==> src/rtl/pattern_sched_pkg.sv <==
// Shared constants for the pattern scheduler: FSM encodings, widths, record sizing.
// Latency: n/a (declarations only).
// Backpressure: n/a.
package pattern_sched_pkg;

  // Scheduler FSM encodings (kept as plain constants for older consumers)
  localparam logic [1:0] ST_IDLE = 2'd0;
  localparam logic [1:0] ST_RUN  = 2'd1;
  localparam logic [1:0] ST_DONE = 2'd2;

  // Default field widths of a stimulus record
  localparam int TIME_W_DEF = 32;
  localparam int BIN_W_DEF  = 4;
  localparam int DEC_W_DEF  = 32;
  localparam int HEX_W_DEF  = 32;

  // Stored record width: {time, bin, dec, hex}
  localparam int REC_W = TIME_W_DEF + BIN_W_DEF + DEC_W_DEF + HEX_W_DEF;

  // Width of the saturating dropped-record counter
  localparam int ERR_W = 8;

  // Record width for non-default field widths
  function automatic int rec_width(input int tw, input int bw, input int dw, input int hw);
    return tw + bw + dw + hw;
  endfunction

endpackage

==> src/rtl/sync_fifo.sv <==
// Generic single-clock FIFO with full/empty/count and a synchronous flush.
// Latency: a word written at edge N is visible on rd_dat from cycle N+1 (show-ahead).
// Backpressure: writes while full and reads while empty are ignored; full is the producer's stall.
module sync_fifo #(
  parameter int WIDTH = 8,
  parameter int DEPTH = 4
) (
  input  logic                     clk,
  input  logic                     rst_n,
  input  logic                     flush,
  input  logic                     wr_vld,
  input  logic [WIDTH-1:0]         wr_dat,
  input  logic                     rd_rdy,
  output logic [WIDTH-1:0]         rd_dat,
  output logic                     full,
  output logic                     empty,
  output logic [$clog2(DEPTH):0]   count
);

  localparam int AW = $clog2(DEPTH);

  logic [WIDTH-1:0] mem [DEPTH];
  logic [AW-1:0]    wptr;
  logic [AW-1:0]    rptr;
  logic [AW:0]      cnt;
  logic             do_wr;
  logic             do_rd;

  assign do_wr  = wr_vld && !full;
  assign do_rd  = rd_rdy && !empty;
  assign full   = (cnt == (AW+1)'(DEPTH));
  assign empty  = (cnt == '0);
  assign count  = cnt;
  assign rd_dat = mem[rptr];

  // Pointer and occupancy tracking; depth is a power of two so pointers wrap naturally
  always_ff @(posedge clk) begin
    if (!rst_n || flush) begin
      wptr <= '0;
      rptr <= '0;
      cnt  <= '0;
    end else begin
      if (do_wr) wptr <= wptr + AW'(1);
      if (do_rd) rptr <= rptr + AW'(1);
      case ({do_wr, do_rd})
        2'b10:   cnt <= cnt + (AW+1)'(1);
        2'b01:   cnt <= cnt - (AW+1)'(1);
        default: cnt <= cnt;
      endcase
    end
  end

  // Storage array; contents need no reset since occupancy gates every read
  always_ff @(posedge clk) begin
    if (do_wr) mem[wptr] <= wr_dat;
  end

endmodule

==> src/rtl/pattern_scheduler.sv <==
// Buffers timestamped stimulus records and applies each payload when the cycle counter reaches its time.
// Latency: record at FIFO head from cycle after acceptance; out_* / out_strobe one cycle after head.time <= now.
// Backpressure: rec_ready drops while the FIFO is full or once the final record has been taken.
module pattern_scheduler
  import pattern_sched_pkg::*;
#(
  parameter int TIME_W = TIME_W_DEF,
  parameter int DEPTH  = 4,
  parameter int BIN_W  = BIN_W_DEF,
  parameter int DEC_W  = DEC_W_DEF,
  parameter int HEX_W  = HEX_W_DEF
) (
  input  logic              clk,
  input  logic              rst_n,
  input  logic              start,
  input  logic              rec_valid,
  output logic              rec_ready,
  input  logic              rec_comment,
  input  logic              rec_last,
  input  logic [TIME_W-1:0] rec_time,
  input  logic [BIN_W-1:0]  rec_bin,
  input  logic [DEC_W-1:0]  rec_dec,
  input  logic [HEX_W-1:0]  rec_hex,
  output logic [BIN_W-1:0]  out_bin,
  output logic [DEC_W-1:0]  out_dec,
  output logic [HEX_W-1:0]  out_hex,
  output logic              out_strobe,
  output logic              err_order,
  output logic [ERR_W-1:0]  err_count,
  output logic [TIME_W-1:0] now,
  output logic              busy,
  output logic              done
);

  localparam int RW = rec_width(TIME_W, BIN_W, DEC_W, HEX_W);
  localparam int CW = $clog2(DEPTH) + 1;

  logic [1:0]        state;
  logic              last_seen;
  logic [TIME_W-1:0] last_time;

  logic              fifo_full;
  logic              fifo_empty;
  logic [CW-1:0]     fifo_cnt;
  logic [RW-1:0]     fifo_wr_dat;
  logic [RW-1:0]     head;

  logic [TIME_W-1:0] head_time;
  logic [BIN_W-1:0]  head_bin;
  logic [DEC_W-1:0]  head_dec;
  logic [HEX_W-1:0]  head_hex;

  logic              accept;
  logic              fifo_wr;
  logic              restart;
  logic              go;
  logic              pop;
  logic              head_late;
  logic              drained;

  // Record layout in the FIFO: {time, bin, dec, hex}
  assign fifo_wr_dat = {rec_time, rec_bin, rec_dec, rec_hex};
  assign head_time   = head[RW-1 -: TIME_W];
  assign head_bin    = head[DEC_W+HEX_W +: BIN_W];
  assign head_dec    = head[HEX_W +: DEC_W];
  assign head_hex    = head[HEX_W-1:0];

  // Ready ignores a same-cycle pop so the producer sees a registered-only dependency
  assign rec_ready = rst_n && !fifo_full && !last_seen;
  assign accept    = rec_valid && rec_ready;
  assign fifo_wr   = accept && !rec_comment;

  // start re-arms only from DONE (flush) or launches from IDLE (keeps preloaded records)
  assign restart   = start && (state == ST_DONE);
  assign go        = start && ((state == ST_IDLE) || (state == ST_DONE));

  // One head decision per cycle while running; late-but-ordered records still apply
  assign pop       = (state == ST_RUN) && !fifo_empty && (head_time <= now);
  assign head_late = (head_time < last_time);

  // No writes are possible once last_seen is set, so the FIFO only drains from here
  assign drained   = last_seen && (fifo_empty || ((fifo_cnt == CW'(1)) && pop));

  assign busy = (state == ST_RUN);
  assign done = (state == ST_DONE);

  sync_fifo #(
    .WIDTH (RW),
    .DEPTH (DEPTH)
  ) u_fifo (
    .clk    (clk),
    .rst_n  (rst_n),
    .flush  (restart),
    .wr_vld (fifo_wr),
    .wr_dat (fifo_wr_dat),
    .rd_rdy (pop),
    .rd_dat (head),
    .full   (fifo_full),
    .empty  (fifo_empty),
    .count  (fifo_cnt)
  );

  // Control FSM: IDLE -> RUN on start, RUN -> DONE when the final record has left the FIFO
  always_ff @(posedge clk) begin
    if (!rst_n) begin
      state <= ST_IDLE;
    end else begin
      case (state)
        ST_IDLE: if (start)   state <= ST_RUN;
        ST_RUN:  if (drained) state <= ST_DONE;
        ST_DONE: if (start)   state <= ST_RUN;
        default:              state <= ST_IDLE;
      endcase
    end
  end

  // Cycle-time counter: zero on (re)start, saturating count in RUN, frozen in DONE
  always_ff @(posedge clk) begin
    if (!rst_n) begin
      now <= '0;
    end else if (go) begin
      now <= '0;
    end else if ((state == ST_RUN) && (now != '1)) begin
      now <= now + TIME_W'(1);
    end
  end

  // Remember that the producer has delivered its final record, comment or not
  always_ff @(posedge clk) begin
    if (!rst_n || restart) begin
      last_seen <= 1'b0;
    end else if (accept && rec_last) begin
      last_seen <= 1'b1;
    end
  end

  // Apply or drop the head record, tracking the last applied timestamp and the error tally
  always_ff @(posedge clk) begin
    if (!rst_n) begin
      out_bin    <= '0;
      out_dec    <= '0;
      out_hex    <= '0;
      out_strobe <= 1'b0;
      err_order  <= 1'b0;
      err_count  <= '0;
      last_time  <= '0;
    end else begin
      out_strobe <= 1'b0;
      err_order  <= 1'b0;
      if (restart) begin
        last_time <= '0;
        err_count <= '0;
      end else if (pop) begin
        if (head_late) begin
          err_order <= 1'b1;
          if (err_count != '1) err_count <= err_count + ERR_W'(1);
        end else begin
          out_bin    <= head_bin;
          out_dec    <= head_dec;
          out_hex    <= head_hex;
          out_strobe <= 1'b1;
          last_time  <= head_time;
        end
      end
    end
  end

endmodule

==> config.mk <==
export PLATFORM = asap7
export DESIGN_NAME = pattern_scheduler
export DESIGN_NICKNAME = d
export VERILOG_FILES = /design/src/rtl/pattern_sched_pkg.sv /design/src/rtl/sync_fifo.sv /design/src/rtl/pattern_scheduler.sv
export SDC_FILE = /design/constraint.sdc
export NUM_CORES = 1
export LEC_CHECK = 0
export BUFFER_PORTS_ARGS = -buffer_cell BUFx4_ASAP7_75t_R
export CORE_MARGIN = 3
export CORE_UTILIZATION = 61
export CORNER = TC
export DETAILED_ROUTE_END_ITERATION = 8
export PLACE_DENSITY = 0.85
export REMOVE_ABC_BUFFERS = 1
export SYNTH_ARGS = -nofsm -noshare
export SYNTH_HDL_FRONTEND = slang
export SYNTH_SLANG_ARGS = --single-unit
==> constraint.sdc <==
# times in ps, capacitances in fF
create_clock -name clk -period 660 [get_ports clk]
set_input_delay 33 -clock clk [delete_from_list [all_inputs] [get_ports clk]]
set_output_delay 33 -clock clk [all_outputs]
set_load 1 [all_outputs]
==> run metrics, run 1 <==
status complete, but fails checks; violated checks max-slew violations, negative setup slack; Slew @ Worst Pin 347.4 ps; final wirelength 8077 um; Leak 0.4104 uW; GRT overflow 0; Slew headroom -8.558%; Async SR Flop Fraction 0%; post-route setup slack -7.654 ps; startpoint types register; Placed Area 387.0 um2; Fin Hold WS 6.860 ps; number of placement rows 90; largest net degree at the start of global routing 129; Setup crit end out_dec[12]$_SDFFE_PN0P_; final instance area 430.5 um2; sequential share of the synthesized area 43.48%; Cells after Synth 2,890; setup TNS -79.34 ps; crit-path cells BUFx10 > OA211x2 > AO21x2 > XNOR2x2 > OA211x2 > AND4x1 > AO22x1 > OR3x1 > AO21x2 > BUFx10 > NAND2x1 > OA211x2; crit path max-delay cell type DFFHQNx3; Core ar. 598.4 um2; starting density of the core 62.09%; post-CTS setup buffers 0; Post-synth top flop DFFHQNx1; critical setup path kind register to register; Synthesis Warnings 1; die area 941.1 um2; RR Endpoint out_dec[12]$_SDFFE_PN0P_; Worst path depth 12; Register-to-Register Setup Slack -8 ps; fin nets 3,491; TritonCTS Buffers 30; crit path buf inv count 2; synthesized flop and latch total 554; gpl congestion 0.5792; Final setup viols 17; M2 GRT Util 22.52%; Final Util 71.95%; Clock transition at path regs 23 ps; power per standard cell area 6215 nW/um2; library cells used by synthesis 41; first-pass GRT wire length 12,700 um; synthesized area per cell 0.1286 um2; Max Cap Violations 0; Ant. Diodes 0; CTS tree done; Routed Antenna Nets 0; Worst Clk Skew 13.99 ps; fin crit period 667.7 ps; DR vias 26.70k; die height 30.68 um; drt via density 7.440; IO Port Bufs 218; Max Freq 1498 MHz; Final Max Tran Viols 51; post-DP HPWL 5161 um; GR peak layer M2; Die X 30.68 um; mapped cell area 371.5 um2; VDD IR max 2.420 mV; Hold WC Path Type input port to register; R2R cell count 12; Clk Tree Root Cell BUFx8; Hold Fails Final Rpt 0; worst skew pair latency 107 ps; Ports 219; layout cell share with drive strength beyond 1 34.42%; Worst EP required 744 ps; Initial DRT Pass Iterations 4; Clock Tree Buf Depth 3; post-DR wirelength/cell 2.251 um; pre-CTS WS 47.93 ps; Worst path most repeated cell OA211x2; DRC 0; Critical Path Max Stage Delay 77 ps; CP endpoint kind register; CP top delay family compound AO/OA/AOI/OAI gates; gr usage total 10.04%; DRT iter0 DRCs 716; Worst Path Arrival 752 ps; RSZ-0062 raised after global routing no; Area Overhead vs Synth 15.88%; CTS sink cnt 554; Tcrit/Tclk final 101.2%; GRT M3 Usage 21.17%; M4 global-route usage 2.714%; CP max FO 101; vias in the first global route 25.22k; H-Tree Depth 1
==> synth_stat cells (14+ instances only) <==
library cell,count,area share [%]
INVx1,241,2.8
NAND2x1,261,6.1
BUFx3,17,0.40
DFFHQNx1,554,43
NOR2x1,410,9.7
AO22x1,14,0.49
OR3x1,57,1.3
OAI21x1,94,3.0
OA211x2,227,7.1
AND3x1,49,1.2
AND2x2,43,1.0
AO21x1,494,12
XNOR2x2,24,1.0
BUFx2,170,3.3
OA21x2,14,0.38
OR2x2,105,2.5
==> sequential cells by signal (all words and copies together), names as in the netlist, named ones only <==
register / cells
err_count: 8
err_order: 1
last_seen: 1
last_time: 32
now: 32
out_bin: 4
out_dec: 32
out_hex: 32
out_strobe: 1
state: 2
u_fifo.count: 3
u_fifo.mem: 400
u_fifo.rptr: 2
u_fifo.wptr: 2
==> power by group <==
group | switching (uW) | internal, uW
logic | 243 | 374
registers | 109 | 1210
clock network | 347 | 389
total | 699 | 1980
==> per-stage QoR <==
step           std cells  power (uW)
2_1_floorplan       2690        1832
3_3_place_gp        3122        1891
3_5_place_dp        3122        1903
4_1_cts             3586        2674
5_1_grt             3588        2741
6_report            3588        2676
==> placed cells by master, fill, tap and decap left out, types with 7 or more instances in the layout <==
cell type	netlist	final
DFFHQNx1	554	552
AO21x1	494	494
BUFx2	170	417
NOR2x1	410	410
NAND2x1	261	261
INVx1	241	240
OA211x2	227	227
BUFx4	0	218
OR2x2	105	105
OAI21x1	94	94
OR3x1	57	57
AND3x1	49	49
AND2x2	43	43
BUFx16f	0	27
XNOR2x2	24	24
BUFx3	17	19
OA21x2	14	14
AO22x1	14	14
AOI21x1	13	13
AND4x1	13	13
AO211x2	11	11
BUFx6f	9	11
MAJx2	10	10
AND5x1	10	10
BUFx10	0	9
AO221x1	7	7
XOR2x2	7	7
==> per-layer routing <==
metal	wire, um	vias to the layer above
M1	-	10620
M7	0	-
M5	277	2
M3	3995	1535
M4	909	186
M2	2893	14350
M6	0	0
==> worst register-to-register path, stage by stage (launching register included) <==
cell and delay, ps:
DFFHQNx3 77, BUFx10 45, OA211x2 104, AO21x2 36, XNOR2x2 32, OA211x2 38, AND4x1 28, AO22x1 38
OR3x1 44, AO21x2 50, BUFx10 40, NAND2x1 81, OA211x2 32
==> layout make-up <==
cell class,instances,area [um2]
clock buffers,49,12.17
clock inverters,6,1.050
fillers,2754,167.8
inverters,242,10.66
multi-input cells,1894,183.1
flip-flops and latches,554,161.6
well taps,180,5.249
repair buffers,663,56.66
==> timing repair <==
action / in CTS / in global routing
gates resized for setup: 0 / 0
hold buffers: 409 / 1
endpoints found under the hold margin: 421 / 1
setup endpoints to repair: 0 / 0
==> kinds of logic (layout without fill, tap and decap cells) <==
kind of cell / count (synthesis) / count (layout) / synth area share, %
buffers and inverters: 442 / 960 / 7.225
xor gates and xnor gates: 31 / 31 / 1.338
and+or+nand+nor: 959 / 959 / 22.82
adders and majority gates: 10 / 10 / 0.3532
DFF: 554 / 554 / 43.48
AOI/OAI and AO/OA: 894 / 894 / 24.78
==> worst min-delay path by stage <==
stage	from	to	slack (ps)	cells past startpoint
after floorplan	rec_time[11]	u_fifo.mem[0][79]$_DFFE_PP_	41	1
after global placement	err_count[7]$_SDFFE_PP0P_	err_count[7]$_SDFFE_PP0P_	56	1
after detailed placement	err_count[7]$_SDFFE_PP0P_	err_count[7]$_SDFFE_PP0P_	56	1
after CTS	rec_comment	u_fifo.wptr[0]$_SDFFE_PP0P_	0.7	5
after global routing	rec_valid	u_fifo.wptr[0]$_SDFFE_PP0P_	2	4
final	rec_valid	u_fifo.wptr[0]$_SDFFE_PP0P_	7	4
(Power assumes the default switching activity.)
==> run 2: changes to the inputs <==
Settings changed: CTS_BUF_LIST set to BUFx8_ASAP7_75t_R BUFx16f_ASAP7_75t_R, SKIP_CTS_REPAIR_TIMING set to 1.
==> run metrics, run 2 (synthesis results as in run 1) <==
worst skew pair latency 106 ps; Fin Hold WS 8.157 ps; gr usage total 9.501%; Clock transition at path regs 22 ps; fin nets 3,490; Die X 30.68 um; Placed Area 387.0 um2; Hold WC Path Type input port to register; Clk Tree Root Cell BUFx8; gpl congestion 0.5792; Core ar. 598.4 um2; post-DP HPWL 5161 um; power per standard cell area 6149 nW/um2; Tcrit/Tclk final 101.7%; final wirelength 8064 um; Ant. Diodes 0; DRC 0; violated checks max-slew violations, negative setup slack; VDD IR max 2.359 mV; largest net degree at the start of global routing 129; M3 wire length 3965 um; max FFs per register 400; final instance area 429.2 um2; Worst Clk Skew 12.37 ps; IO Port Bufs 218; DR WL M4 930 um; Ports 219; Final Max Tran Viols 160; Max Cap Violations 0; number of placement rows 90; Clock Tree Buf Depth 3; Logic pwr share 23.4%; most frequent cells in the layout DFFHQNx1, AO21x1, NOR2x1, BUFx2, NAND2x1; Worst EP required 744 ps; Initial DRT Pass Iterations 5; Clk network pwr share 26.5%; Final setup viols 17; die area 941.1 um2; Biggest register u_fifo.mem; H-Tree Depth 1; Net Sw Power 697.7 uW; CTS tree done; DR vias 26.73k; TritonCTS Buffers 30; Leak 0.4077 uW; CTS sink cnt 554; total internal power 1941 uW; Hold Fails Final Rpt 0; first-pass GRT wire length 11,940 um; layout cell share with drive strength beyond 1 34.19%; startpoint types register; starting density of the core 62.09%; vias in the first global route 23.02k; Seq pwr share 50.1%; post-DR wirelength/cell 2.248 um; Slew @ Worst Pin 421.9 ps; GRT overflow 0; die height 30.68 um; fin crit period 671.5 ps; Max Freq 1489 MHz; most common cell after layout, fill and taps aside DFFHQNx1; critical setup path kind register to register; drt via density 7.453; post-route setup slack -11.47 ps; CP endpoint kind register; Worst Path Arrival 756 ps; Area Overhead vs Synth 15.53%; Slew headroom -31.83%; status complete, but fails checks; Routed M2 length 2896 um; Routed Antenna Nets 0; fill count 2,838; Switching Fraction 26.44%; DRT iter0 DRCs 621; CP max FO 101
==> run 2: changes by cell type in the layout (fill, tap and decap cells not counted), sizes merged <==
cell	delta
BUF	-13
INV	+12
==> run 2: area by class of cell <==
type                       count  area [um2]  share of cell area, %
multi-input combinational   1894       183.1                  42.67
sequential                   554       161.6                  37.65
timing repair buffer         662       56.22                  13.10
clock buffer                  37       10.70                  2.493
inverter                     242       10.66                  2.483
tap                          180       5.249                  1.223
clock inverter                18       1.648                 0.3839
==> run 2: path summary, 6_finish.rpt <==
kind | start | to | slack (ps) | cells past startpoint
setup reg to reg | register | out_dec[12]$_SDFFE_PN0P_ | -11 | 12
hold / removal | start | err_count[7]$_SDFFE_PP0P_ | 8 | 5
hold reg to reg | err_count[7]$_SDFFE_PP0P_ | err_count[7]$_SDFFE_PP0P_ | 57 | 1
setup / recovery | register | out_dec[12]$_SDFFE_PN0P_ | -11 | 12
==> run 2: stage by stage <==
stage               util [%]  power, uW  setup slack, ps  instances  TNS, ps
floorplan                  -       1832            -1762       2690  -328494
global placement       64.67       1891            50.75       3122        0
finish                 71.73       2639           -11.47       3587   -133.5
detailed placement     64.67       1903            47.93       3122        0
global route           71.73       2704           -1.606       3587   -3.489
CTS                    66.73       2575            42.76       3177        0
==> run 2: layer usage <==
metal  vias up  global-route usage (%)
M2       14370                   21.17
M3        1549                   19.22
M1       10620                       -
M6           0                       0
M4         194                   3.380
M7           -                       0
M5           2                   2.394
==> run 2: power groups by stage <==
stage	sequential [uW]	clock (uW)	combinational, uW
global placement	1350	0	537
global route	1330	729	647
finish	1320	698	618
CTS	1320	702	550
detailed placement	1360	0	546
floorplan	1350	0	485
==> run 2: critical path: stages (launching register included) <==
cell and delay [ps]:
DFFHQNx3 77, BUFx10 43, OA211x2 78, AO21x2 36, XNOR2x2 32, OA211x2 38
AND4x1 29, AO22x1 38, OR3x1 44, AO21x2 50, BUFx10 40, NAND2x1 30
OA211x2 31
